===== src/rtl/mandel_iter_if.sv =====
// mandel_iter_if: start/done handshake and result bus between the pixel sequencer and mandel_iter.
interface mandel_iter_if #(
   parameter int BITS      = 16,
   parameter int ITER_BITS = 8
);
   logic                        start;
   logic signed [BITS-1:0]      cr;
   logic signed [BITS-1:0]      ci;
   logic        [ITER_BITS-1:0] max_iter;
   logic                        busy;
   logic                        done;
   logic        [ITER_BITS-1:0] iter;
   logic                        escaped;
   modport master (output start, cr, ci, max_iter, input busy, done, iter, escaped);
   modport slave  (input start, cr, ci, max_iter, output busy, done, iter, escaped);
endinterface


===== src/rtl/mandel_iter.sv =====
// mandel_iter: sequential Mandelbrot iteration engine sharing one truncating multiplier over x*x, y*y and x*y.
module approx_mul #(
   parameter int BITS = 16
) (
   input  logic signed [BITS-1:0] i_a,
   input  logic signed [BITS-1:0] i_b,
   output logic signed [BITS+3:0] o_p
);
   logic signed [2*BITS-1:0] w_a, w_b;
   assign w_a = i_a;
   assign w_b = i_b;
   // Keep [5:-(BITS-2)] of the full product, truncating the low fraction bits.
   assign o_p = (BITS+4)'((w_a * w_b) >>> (BITS-4));
endmodule

module mandel_iter #(
   parameter int BITS      = 16,
   parameter int ITER_BITS = 8
) (
   input logic           clk,
   input logic           rst,
   mandel_iter_if.slave  bus
);
   localparam int P = BITS + 4;
   localparam logic signed [P:0] FOUR = {5'b00001, {BITS{1'b0}}};

   typedef enum logic [2:0] {IDLE, SQ_X, SQ_Y, CROSS, DONE} state_t;

   state_t                      r_state, w_next;
   logic signed [BITS-1:0]      r_x, r_y, r_cr, r_ci, w_ma, w_mb;
   logic signed [P-1:0]         r_xx, r_yy, w_prod, w_diff, w_cx, w_cy, w_xn, w_yn;
   logic signed [P:0]           w_mag;
   logic        [ITER_BITS-1:0] r_iter, r_max, w_iter1;
   logic                        r_esc, w_escape, w_ovf;

   assign w_ma = (r_state == SQ_Y) ? r_y : r_x;
   assign w_mb = (r_state == SQ_X) ? r_x : r_y;

   approx_mul #(.BITS(BITS)) u_mul (.i_a(w_ma), .i_b(w_mb), .o_p(w_prod));

   assign w_mag    = r_xx + r_yy;
   assign w_escape = w_mag >= FOUR;
   assign w_diff   = r_xx - r_yy;
   assign w_cx     = {{4{r_cr[BITS-1]}}, r_cr};
   assign w_cy     = {{4{r_ci[BITS-1]}}, r_ci};
   assign w_xn     = (w_diff >>> 1) + w_cx;
   assign w_yn     = w_prod + w_cy;
   // A new coordinate is in range only if its top bits are pure sign extension.
   assign w_ovf    = (w_xn[P-1:BITS-1] != {5{w_xn[BITS-1]}}) ||
                     (w_yn[P-1:BITS-1] != {5{w_yn[BITS-1]}});
   assign w_iter1  = r_iter + 1'b1;

   always_comb begin
      w_next = r_state;
      case (r_state)
         IDLE:    w_next = bus.start ? ((bus.max_iter == '0) ? DONE : SQ_X) : IDLE;
         SQ_X:    w_next = SQ_Y;
         SQ_Y:    w_next = CROSS;
         CROSS:   w_next = (w_escape || w_ovf || w_iter1 == r_max) ? DONE : SQ_X;
         DONE:    w_next = IDLE;
         default: w_next = IDLE;
      endcase
   end

   always_ff @(posedge clk) begin
      if (rst) begin
         r_state <= IDLE;
         r_x     <= '0;
         r_y     <= '0;
         r_xx    <= '0;
         r_yy    <= '0;
         r_cr    <= '0;
         r_ci    <= '0;
         r_max   <= '0;
         r_iter  <= '0;
         r_esc   <= 1'b0;
      end else begin
         r_state <= w_next;
         case (r_state)
            IDLE: if (bus.start) begin
               r_cr   <= bus.cr;
               r_ci   <= bus.ci;
               r_max  <= bus.max_iter;
               r_x    <= '0;
               r_y    <= '0;
               r_iter <= '0;
               r_esc  <= 1'b0;
            end
            SQ_X: r_xx <= w_prod;
            SQ_Y: r_yy <= w_prod;
            CROSS: if (w_escape) begin
               r_esc <= 1'b1;
            end else begin
               r_iter <= w_iter1;
               if (w_ovf) begin
                  r_esc <= 1'b1;
               end else begin
                  r_x <= w_xn[BITS-1:0];
                  r_y <= w_yn[BITS-1:0];
               end
            end
            default: ;
         endcase
      end
   end

   assign bus.busy    = r_state != IDLE;
   assign bus.done    = r_state == DONE;
   assign bus.iter    = r_iter;
   assign bus.escaped = r_esc;
endmodule


===== src/flat_wrapper.sv =====
// flat-port wrapper written by rule: the top's interface ports become plain ports
module mandel_iter_flat 
#(
   parameter int BITS      = 16,
   parameter int ITER_BITS = 8
)
  (clk, rst, bus_start, bus_cr, bus_ci, bus_max_iter, bus_busy, bus_done, bus_iter, bus_escaped);
  mandel_iter_if #(.BITS(BITS), .ITER_BITS(ITER_BITS)) bus_i ();
  input logic clk;
  input logic rst;
  input wire logic [$bits(bus_i.start)-1:0] bus_start;
  input wire logic [$bits(bus_i.cr)-1:0] bus_cr;
  input wire logic [$bits(bus_i.ci)-1:0] bus_ci;
  input wire logic [$bits(bus_i.max_iter)-1:0] bus_max_iter;
  output wire logic [$bits(bus_i.busy)-1:0] bus_busy;
  output wire logic [$bits(bus_i.done)-1:0] bus_done;
  output wire logic [$bits(bus_i.iter)-1:0] bus_iter;
  output wire logic [$bits(bus_i.escaped)-1:0] bus_escaped;
  assign bus_i.start = bus_start;
  assign bus_i.cr = bus_cr;
  assign bus_i.ci = bus_ci;
  assign bus_i.max_iter = bus_max_iter;
  assign bus_busy = bus_i.busy;
  assign bus_done = bus_i.done;
  assign bus_iter = bus_i.iter;
  assign bus_escaped = bus_i.escaped;
  mandel_iter #(.BITS(BITS), .ITER_BITS(ITER_BITS)) u_core (.clk(clk), .rst(rst), .bus(bus_i));
endmodule

===== config.mk =====
export PLATFORM = ihp-sg13g2
export DESIGN_NAME = mandel_iter_flat
export DESIGN_NICKNAME = d
export VERILOG_FILES = /design/src/rtl/mandel_iter_if.sv /design/src/rtl/mandel_iter.sv /design/src/flat_wrapper.sv
export SDC_FILE = /design/constraint.sdc
export NUM_CORES = 1
export LEC_CHECK = 0
export BUFFER_PORTS_ARGS = -buffer_cell sg13g2_buf_4
export CAP_MARGIN = 10
export CELL_PAD_IN_SITES_DETAIL_PLACEMENT = 1
export CELL_PAD_IN_SITES_GLOBAL_PLACEMENT = 2
export CORE_MARGIN = 24
export CORE_UTILIZATION = 41
export DETAILED_ROUTE_END_ITERATION = 6
export HOLD_SLACK_MARGIN = 0.15
export PLACE_DENSITY = 0.81
export SKIP_LAST_GASP = 1
export SYNTH_ARGS = -nofsm -noshare
export SYNTH_HDL_FRONTEND = slang
export SYNTH_HIERARCHICAL = 1
export SYNTH_SLANG_ARGS = --single-unit

===== constraint.sdc =====
create_clock -name clk -period 8.6 [get_ports clk]
set_input_delay 0.86 -clock clk [delete_from_list [all_inputs] [get_ports clk]]
set_output_delay 0.86 -clock clk [all_outputs]
set_load 0.03 [all_outputs]

==> results of run 1 <==
==> cell usage in the layout, fill, tap and decap left out, types with 49 or more instances in the layout <==
master      n
nand2b_1   83
xor2_1    146
a221oi_1   57
xnor2_1   463
nor3_1     54
buf_4      54
nand2_1   622
a21oi_1   258
buf_16     49
or2_1      83
inv_1     100
a21o_1     68
o21ai_1   288
tiehi     124
buf_1     184
mux2_1     81
nor2_1    304
and2_1    136
dfrbpq_1  124
nand3_1    49
nor2b_1    59
==> Yosys cell counts (14+ instances only) <==
cell / n
nand2_1: 623
xnor2_1: 463
nor2_1: 304
o21ai_1: 288
a21oi_1: 258
buf_1: 215
xor2_1: 146
and2_1: 136
dfrbpq_1: 124
inv_1: 96
nand2b_1: 83
or2_1: 83
mux2_1: 81
a21o_1: 68
nor2b_1: 60
a221oi_1: 57
nor3_1: 55
nand3_1: 49
a22oi_1: 46
nand4_1: 40
buf_4: 30
buf_8: 30
buf_2: 22
and3_1: 21
nand3b_1: 21
nor4_1: 19
or3_1: 19
and4_1: 14
==> worst max-delay path: cells and delay by family, from the launching register on <==
kind | cells | cell delay [ns]
compound gates | 15 | 2.23
mux | 5 | 0.87
flops | 1 | 0.21
buf+inv | 4 | 0.79
xor+xnor | 7 | 1.41
simple gates | 14 | 2.22
==> kinds of logic (layout without fill, tap and decap cells) <==
group	after synthesis	count (layout)
other	1	124
xor gates and xnor gates	609	609
muxes	81	81
DFF	124	124
and+or+nand+nor	1570	1570
buffers and inverters	399	390
AOI/OAI and AO/OA	728	728
==> power by group <==
part           internal (mW)  switching [mW]
sequential             0.815          0.0207
clock                  0.825           0.275
combinational         0.0929           0.150
==> what timing repair did <==
action,4_1_cts,5_1_grt
endpoints found under the hold margin,0,0
setup endpoints to repair,0,32
gates resized for setup,0,3
setup buffers,0,4
==> layer usage <==
metal	vias up	GRT usage [%]	share of wire (%)
Metal3	424	14.5	43
Metal4	2	0.166	2.5
Metal1	11747	-	-
Metal2	10575	23.8	55
Metal5	-	0	0.0021
==> final timing paths <==
kind	depth (start not counted)	end	slack (ns)
min	2	u_core/r_cr[6]	0.30
min reg2reg	2	u_core/r_cr[6]	0.30
max reg2reg	45	u_core/r_y[2]	0.74
max	45	u_core/r_y[2]	0.74
==> metrics by stage <==
step | utilization (%) | setup WS (ns)
floorplan | - | 2.28
global placement | 41.5 | 0.679
detailed placement | 41.5 | 0.264
CTS | 43.8 | 0.205
global route | 43.8 | 0.0982
finish | 43.8 | 0.736
==> registers in the layout, indices dropped and copies added (netlist names) <==
register / count
u_core/r_max: 8
u_core/r_x: 16
u_core/r_yy: 20
u_core/r_ci: 16
u_core/bus.escaped: 1
u_core/r_y: 16
u_core/r_xx: 20
u_core/r_cr: 16
u_core/r_state: 3
u_core/bus.iter: 8
==> layout make-up <==
cell class,instances,area (µm²)
Timing Repair Buffer,241,2150
Clock buffer,49,2220
Clock inverter,4,21.8
Multi-Input combinational cell,2988,30800
Sequential cell,124,6070
Tie cell,124,900
Inverter,96,523
Fill cell,7445,54700
==> summary.txt, run 1 <==
Floorplan
  – I/O Pins: 54
  – Starting Density: around two fifths
  – Die ar.: ~0.13 mm²
  – Die width: between 300 and 400 µm
  – Site Rows: 82
  – Vert. Die Dim: roughly 360 µm
  – Core box area: between 0.09 and 0.1 mm²
  – Number of tap instances: 0

Clock network
  – Clock buffer depth: 3
  – Cts bufs inserted: slightly below 50
  – H-tree depth: 5
  – CTS root buf: buf_16
  – Clk Latency, worst-skew pair: ~0.29 ns
  – CTS Hold Bufs: 0
  – Clock Pin Slew Worst Setup and Hold Paths: 0.02 ns
  – CTS tree: built
  – Clock sinks: approximately 120

STA
  – Clock skew: about 0.0078 ns
  – Max-slew headroom: between 70% and 80%
  – FMAX: around 130 MHz
  – Worst slew pin tran: roughly 0.68 ns
  – Post-route setup TNS: 0 ns
  – Max-fanout violation count: 1
  – RSZ-0062 raised after global routing: false
  – Period utilization: around 91%
  – Hold_ws: 0.302 ns
  – Fin. Hold Viols: 0
  – Setup violators final: 0
  – Final Slew Violations: 0
  – Min cycle time layout: about 7.9 ns

Cells and area
  – Area Overhead vs Synth: 5.23%
  – Share of layout cells above drive strength 1: under 10%
  – Final Non-Filler Cells: approximately 3.6k
  – Final Cell Area: 0.0427 mm²
  – Diodes inserted: 0
  – Final nets: 3667

Route
  – Post-DRT Antenna Nets: 0
  – First drt pass iteration count: 5
  – WL Metal3: 41200 µm
  – DRC viols: 0
  – Wire length per cell: between 20 and 30 µm
  – Via density per instance: around 6.3
  – Wl on Metal2: 53200 µm
  – WL final: 96900 µm
  – WL Metal4: around 2400 µm
  – Initial DRC Count: 1052
  – Total number of vias: approximately 23k

Critical path
  – CP Class: flip-flop to flip-flop
  – CP startpoint kind: flip-flop
  – Slowest CP cell: o21ai_1
  – Critical R2R Launch: u_core/r_state[1]
  – Worst setup path start: u_core/r_state[1]
  – Critical path's largest stage delay: ~0.31 ns
  – CP Max Fanout: 8
  – Data required time of the worst path: slightly below 9 ns
  – WP data arrival: between 8 and 9 ns
  – Crit end category: flip-flop

Synthesis
  – XOR/XNOR Fraction of Synth Area: between 20% and 30%
  – Main combinational cell family by area after synthesis: simple AND/OR/NAND/NOR gates
  – Synth unique cells: 40
  – Cells after Synth: about 3.5k
  – FF+latch count, synth: roughly 120
  – Top cell type's share of synthesized area: between 10% and 20%
  – Cell Area, Synth: just over 0.04 mm²
  – Main area contributors after synthesis: xnor2_1 17%, dfrbpq_1 15%, nand2_1 11%
  – Post-synthesis sequential area ratio: roughly 15%
  – Complex-gate fraction of the synthesized area: between 10% and 20%
  – Leading area contributor after synthesis: xnor2_1
  – Main synth FF type: dfrbpq_1
  – Syn Area/Cell: around 12 µm²
  – Synth warnings: 5
  – Post-synthesis simple-gate area fraction: approximately a third
  – Mux cell area share after synthesis: ~3.6%

Hold path
  – Hold crit path type: flip-flop to flip-flop
  – Hold Crit Start: u_core/r_cr[6]

GRT
  – GRT Util Overall: a little under a tenth
  – Initial antenna violation count: 0
  – Grt ovf: 0
  – Largest net degree at the start of global routing: 17
  – Global-route wire length before repair: around 150000 µm
  – Vias in the first global route: about 23k

Power and ir drop
  – Leakage: approximately 3200 nW
  – Cell area power density: slightly above 50 mW/mm²
  – IR drop worst, VDD: between 1000 and 1500 µV
  – Total power: approximately 2.2 mW

Run
  – Max-cap violations: 0

Run status
  – Status: finished with violations
  – Violated checks: max-fanout violations

Place
  – Gpl congestion: between 0.4 and 0.5
  – Post-DP HPWL: 81900 µm
  – Placed Cells: around 3.6k
  – DP Area: 0.0404 mm²
  – PortBufs: 53
No activity file was read; power rests on OpenSTA's default activity.
==> run 2, diff against run 1 <==
--- a/config.mk
+++ b/config.mk
@@ -7,10 +7,11 @@
 export LEC_CHECK = 0
 export BUFFER_PORTS_ARGS = -buffer_cell sg13g2_buf_4
 export CAP_MARGIN = 10
-export CELL_PAD_IN_SITES_DETAIL_PLACEMENT = 1
-export CELL_PAD_IN_SITES_GLOBAL_PLACEMENT = 2
+export CELL_PAD_IN_SITES_DETAIL_PLACEMENT = 0
+export CELL_PAD_IN_SITES_GLOBAL_PLACEMENT = 1
 export CORE_MARGIN = 24
-export CORE_UTILIZATION = 41
+export CORE_UTILIZATION = 51
+export CTS_CLUSTER_SIZE = 5
 export DETAILED_ROUTE_END_ITERATION = 6
 export HOLD_SLACK_MARGIN = 0.15
 export PLACE_DENSITY = 0.81
==> run 2 against run 1 <==
Against the previous run:
- critical path depth fell by 1
- fmax rose by 1.6%
- final cell count barely moved
- worst hold slack improved by 0.0032 ns
- first-iteration DRC count rose by 28%
- sequential power barely moved
- clock skew rose by 0.0048 ns
- design area did not move
- register-to-register slack improved by 0.12 ns
- worst setup slack improved by 0.12 ns
- via count fell by 0.66%
- highest routed layer is now Metal4
- non-clock buffer count fell by 1
- the flow still finishes with violations (max-fanout violations)
==> summary.txt, run 2 (same netlist as run 1, synthesis figures left out) <==
STA
  – Fin. Hold Viols: 0
  – Final Slew Violations: 0
  – Setup violators final: 0
  – Hold_ws: 0.306 ns
  – Max-fanout violation count: 1
  – PnR worst setup slack: 0.860 ns
  – Clock skew: roughly 0.013 ns
  – Worst slew pin tran: ~0.57 ns
  – FMAX: 129 MHz
  – Period utilization: between 80% and 90%
  – RSZ-0062 raised after global routing: false
  – Post-route setup TNS: 0 ns
  – Max-slew headroom: roughly 77%
  – Min cycle time layout: just under 8 ns

Critical path
  – Data required time of the worst path: between 8 and 9 ns
  – Crit-path leading delay family: simple AND/OR/NAND/NOR gates
  – CP Class: flip-flop to flip-flop
  – CP Max Fanout: 8
  – R2r setup slk: around 0.86 ns
  – CP startpoint kind: flip-flop
  – Crit end category: flip-flop
  – Critical path's largest stage delay: between 0.3 and 0.4 ns
  – CP bufs+invs: 3
  – Slowest CP cell: xor2_1
  – WP data arrival: approximately 8 ns

Cells and area
  – Most frequent cells in the layout: 623 x nand2_1, 463 x xnor2_1, 304 x nor2_1, 288 x o21ai_1, 258 x a21oi_1
  – Fin util: 54.9%
  – Diodes inserted: 0
  – Final Cell Area: around 0.043 mm²
  – Final Non-Filler Cells: 3625
  – Largest registers: u_core/r_xx x20, u_core/r_yy x20
  – Final nets: around 3.7k
  – Most common cell after layout, fill and taps aside: nand2_1
  – Share of layout cells above drive strength 1: approximately 4.2%
  – Area Overhead vs Synth: 5.23%

GRT
  – Initial antenna violation count: 0
  – Grt ovf: 0
  – GRT Util Overall: between 10% and 20%
  – Largest net degree at the start of global routing: 17
  – Vias in the first global route: roughly 22k
  – Global-route wire length before repair: around 140000 µm

Place
  – Gpl congestion: approximately 0.5
  – PortBufs: 53
  – Pre-CTS setup slack: between 0.5 and 0.6 ns
  – Post-DP HPWL: between 70000 and 80000 µm
  – Placed Cells: 3566
  – DP Area: between 0.04 and 0.05 mm²

Power and ir drop
  – Cell area power density: 51.1 mW/mm²
  – Total power: between 2 and 2.5 mW
  – IR drop worst, VDD: 4120 µV
  – Leakage: roughly 2300 nW

Route
  – Wl on Metal2: around 46000 µm
  – Wire length per cell: approximately 24 µm
  – WL Metal4: between 3000 and 4000 µm
  – Initial DRC Count: 1350
  – Total number of vias: about 23k
  – WL final: roughly 86000 µm
  – WL Metal3: 37200 µm
  – First drt pass iteration count: 4
  – DRC viols: 0
  – Post-DRT Antenna Nets: 0
  – Via density per instance: a little over 6

Run
  – Max-cap violations: 0

Clock network
  – Cts bufs inserted: 49
  – Clock buffer depth: 3
  – Clock Pin Slew Worst Setup and Hold Paths: about 0.020 ns
  – CTS Hold Bufs: 0
  – CTS tree: built
  – Clk Latency, worst-skew pair: around 0.30 ns
  – H-tree depth: 5
  – CTS root buf: buf_16
  – Clock sinks: 124

Floorplan
  – Die width: between 300 and 400 µm
  – I/O Pins: between 50 and 60
  – Vert. Die Dim: roughly 330 µm
  – Core box area: 0.0777 mm²
  – Site Rows: 73
  – Die ar.: about 0.11 mm²
  – Starting Density: between 50% and 60%
  – Number of tap instances: 0

Run status
  – Violated checks: max-fanout violations
  – Status: finished with violations

Hold path
  – Hold crit path type: flip-flop to flip-flop
-- run 2: area by class of cell --
class | instances | area, µm²
Timing Repair Buffer | 240 | 2160
Inverter | 96 | 523
Clock inverter | 4 | 21.8
Tie cell | 124 | 900
Fill cell | 4751 | 35000
Multi-Input combinational cell | 2988 | 30800
Clock buffer | 49 | 2220
Sequential cell | 124 | 6070
-- run 2: final timing paths --
check | cells past startpoint | startpoint | end
setup / recovery | 44 | u_core/r_state[1] | u_core/r_x[7]
hold / removal | 2 | u_core/r_cr[11] | u_core/r_cr[11]
setup reg to reg | 44 | u_core/r_state[1] | u_core/r_x[7]
hold reg to reg | 2 | u_core/r_cr[11] | u_core/r_cr[11]
-- run 2: metal layers --
metal / track usage (%) / vias to the layer above / share of wire, %
Metal1: - / 11735 / -
Metal2: 25.9 / 10296 / 53
Metal3: 16.0 / 567 / 43
Metal4: 0.251 / 0 / 3.5
Metal5: 0 / - / 0
-- run 2: what timing repair did --
action / in CTS / in global routing
resized for setup: 0 / 1
setup endpoints to repair: 0 / 32
setup buffers: 0 / 6
-- run 2: power breakdown --
group,internal [mW],switching [mW],total (mW)
Sequential,0.815,0.0209,0.836
Combinational,0.0933,0.146,0.240
Clock,0.825,0.278,1.10
Total,1.73,0.445,2.18
-- run 2: worst min-delay path: stages, from the launching register on --
cell	delay, ns
dfrbpq_1	0.18
nand2_1	0.04
a21oi_1	0.05
==> run 3, diff against run 2 <==
--- a/config.mk
+++ b/config.mk
@@ -5,12 +5,13 @@
 export SDC_FILE = /design/constraint.sdc
 export NUM_CORES = 1
 export LEC_CHECK = 0
+export ABC_AREA = 1
 export BUFFER_PORTS_ARGS = -buffer_cell sg13g2_buf_4
 export CAP_MARGIN = 10
 export CELL_PAD_IN_SITES_DETAIL_PLACEMENT = 0
 export CELL_PAD_IN_SITES_GLOBAL_PLACEMENT = 1
 export CORE_MARGIN = 24
-export CORE_UTILIZATION = 51
+export CORE_UTILIZATION = 50
 export CTS_CLUSTER_SIZE = 5
 export DETAILED_ROUTE_END_ITERATION = 6
 export HOLD_SLACK_MARGIN = 0.15
==> run 3 against run 2 <==
Against the previous run:
- the flow still finishes with violations (max-fanout violations)
- power up 86%
- via count down 14%
- flip-flop and latch count unchanged
- clock power down 29%
- worst setup slack better by 0.67 ns
- critical endpoint is now u_core/r_x[0]
- sequential share of layout area up 1.6 points
- design area down 9.9%
- first-iteration DRC count down 36%
- synthesized cell count down 5.5%
- non-clock buffer count down 49
- fmax up 9.5%
- wire length down 19%
==> summary.txt, run 3 <==
Run status
  – Status: finished with violations
  – Violated checks: max-fanout violations

Power and ir drop
  – Seq pwr share: 23.0%
  – Leakage: about 2200 nW
  – Clk pwr share: approximately a fifth
  – Logic pwr share: about 58%
  – Sw Share: between 40% and 50%
  – Cell area power density: between 100 and 150 mW/mm²
  – Total power: between 4 and 5 mW
  – Psw: between 1.5 and 2 mW
  – IR drop worst, VDD: about 7700 µV
  – Int Power: about 2.4 mW

Clock network
  – Clk Latency, worst-skew pair: 0.37 ns
  – Post-cts gate resize count: 0
  – CTS root buf: buf_8
  – CTS Hold Bufs: 0
  – Setup bufs post-CTS: 0
  – CTS tree: built
  – Clock Pin Slew Worst Setup and Hold Paths: around 0.02 ns
  – Clock sinks: between 100 and 150
  – Clock buffer depth: 3
  – H-tree depth: 5
  – Cts bufs inserted: just under 50

Critical path
  – CP Max Fanout: 8
  – Critical R2R Launch: u_core/r_state[2]
  – Critical path's largest stage delay: around 0.32 ns
  – Worst path most repeated cell: nand2_1
  – Worst setup path start: u_core/r_state[2]
  – Slowest CP cell: o21ai_1
  – Worst-case reg-to-reg path depth: 63
  – WP data arrival: approximately 7.3 ns
  – CP Class: flip-flop to flip-flop
  – Data required time of the worst path: around 8.8 ns
  – Crit end category: flip-flop
  – CP startpoint kind: flip-flop

Cells and area
  – Most common cell after layout, fill and taps aside: nand2_1
  – Diodes inserted: 0
  – Final-layout fill cell count: approximately 4.4k
  – Share of layout cells above drive strength 1: 7.90%
  – Final Cell Area: ~0.038 mm²
  – Final Non-Filler Cells: 3544
  – Most frequent cells in the layout: 658 x nand2_1, 406 x inv_1, 310 x xnor2_1, 258 x a21oi_1, 233 x nor2_1
  – Final nets: about 3.6k
  – Reg area: about 0.006 mm²
  – Area Overhead vs Synth: 6.23%
  – Area occupied by multi-input gates: roughly 0.026 mm²
  – Largest registers: u_core/r_xx x20, u_core/r_yy x20
  – Fin util: 54.1%

GRT
  – Largest net degree at the start of global routing: 17
  – Global-route wire length before repair: ~110000 µm
  – Grt ovf: 0
  – GRT Util Overall: about 9.0%
  – Initial antenna violation count: 0
  – Vias in the first global route: 19.2k

Place
  – Post-DP HPWL: 59700 µm
  – DP Area: 0.0370 mm²
  – PortBufs: 53
  – Placed Cells: 3491
  – Gpl congestion: 0.471

Synthesis
  – Main area contributors after synthesis: dfrbpq_1 17%, nand2_1 13%, xnor2_1 12%
  – FF+latch count, synth: between 100 and 150
  – Synth warnings: 5
  – Syn Area/Cell: between 10 and 15 µm²
  – Most common cell in the netlist: nand2_1
  – Main combinational cell family by area after synthesis: simple AND/OR/NAND/NOR gates
  – Post-synthesis sequential area ratio: approximately 17%
  – Top cell type's share of synthesized area: between 10% and 20%
  – Complex-gate fraction of the synthesized area: between 10% and 20%
  – Cell Area, Synth: between 0.03 and 0.04 mm²
  – Post-synthesis simple-gate area fraction: 35.7%
  – Main synth FF type: dfrbpq_1
  – XOR/XNOR Fraction of Synth Area: between 20% and 30%
  – Leading area contributor after synthesis: dfrbpq_1
  – Most frequent cells after synthesis: 658 x nand2_1, 402 x inv_1, 310 x xnor2_1
  – Synth unique cells: 34
  – Cells after Synth: 3320
  – Mux cell area share after synthesis: 0%

Route
  – Total number of vias: a little under 20k
  – Post-DRT Antenna Nets: 0
  – DRC viols: 0
  – Via density per instance: ~5.5
  – WL final: 69700 µm
  – Initial DRC Count: ~860
  – Wire length per cell: roughly 20 µm
  – First drt pass iteration count: 5

Hold path
  – Hold Crit Start: u_core/r_xx[0]
  – Hold Crit Depth: 2
  – Hold crit path type: flip-flop to flip-flop

STA
  – Period utilization: between 80% and 90%
  – Min cycle time layout: between 7 and 8 ns
  – Setup violators final: 0
  – RSZ-0062 raised after global routing: false
  – Clock skew: a little under 0.007 ns
  – Post-route setup TNS: 0 ns
  – Max-slew headroom: 70.6%
  – Max-fanout violation count: 1
  – Fin. Hold Viols: 0
  – Worst slew pin tran: roughly 0.74 ns
  – FMAX: approximately 140 MHz
  – Final Slew Violations: 0

Floorplan
  – Starting Density: approximately 51%
  – Site Rows: 70
  – Core box area: ~0.071 mm²
  – Die ar.: between 0.1 and 0.15 mm²
  – Number of tap instances: 0
  – I/O Pins: between 50 and 60
  – Vert. Die Dim: 317 µm
  – Die width: 317 µm

Run
  – Max-cap violations: 0
## run 3: cell types whose count changed after synthesis, sizes merged, moves of 87 or more
cell   change
xnor2    -153
buf      -160
o21ai     -87
nand3    +154
inv      +318
nand2    +162
## run 3: per-layer routing
metal	up-vias	routed length (µm)	share of wire, %	track usage (%)
Metal2	8453	38600	55	22.7
Metal4	0	2150	3.1	0
Metal5	-	0	0	0
Metal1	10724	-	-	-
Metal3	358	29000	42	13.9
## run 3: worst paths after layout
| check | end | slack (ns) |
|---|---|---|
| min reg2reg | u_core/r_xx[0] | 0.29 |
| max | u_core/r_x[0] | 1.53 |
| max reg2reg | u_core/r_x[0] | 1.53 |
| min | u_core/r_xx[0] | 0.29 |
## run 3: critical path: cells and delay by family, from the launching register on
kind	cells	cell delay [ns]
and+or+nand+nor	39	3.39
buffers and inverters	9	1.27
xor gates and xnor gates	8	1.20
AOI/OAI and AO/OA	7	0.86
DFF	1	0.20
## run 3: layout make-up
cell class                      count  area share [%]
Clock buffer                       49            3.91
Clock inverter                      4          0.0566
Inverter                          414            5.95
Multi-Input combinational cell   2638            67.4
Sequential cell                   124            15.8
Tie cell                          124            2.34
Timing Repair Buffer              191            4.60
## run 3: cell families after synthesis
| group | count (synthesis) |
|---|---|
| and+or+nand+nor | 1560 |
| buffers and inverters | 557 |
| AOI/OAI and AO/OA | 541 |
| xor gates and xnor gates | 537 |
| DFF | 124 |
| other | 1 |
## run 3: power by group through the flow
| stage | clock [mW] | combinational, mW | sequential, mW |
|---|---|---|---|
| after floorplan | 0 | 1.95 | 0.928 |
| after global placement | 0 | 2.27 | 0.936 |
| after detailed placement | 0 | 2.32 | 0.938 |
| after CTS | 0.790 | 2.33 | 0.932 |
| after global routing | 0.823 | 2.61 | 0.939 |
| final | 0.785 | 2.33 | 0.931 |
## run 3: stage by stage
step	setup slack [ns]	hold WS, ns
6_report	1.53	0.293
5_1_grt	0.603	0.312
4_1_cts	1.53	0.295
3_5_place_dp	1.57	0.288
3_3_place_gp	1.70	0.289
2_1_floorplan	3.30	0.272
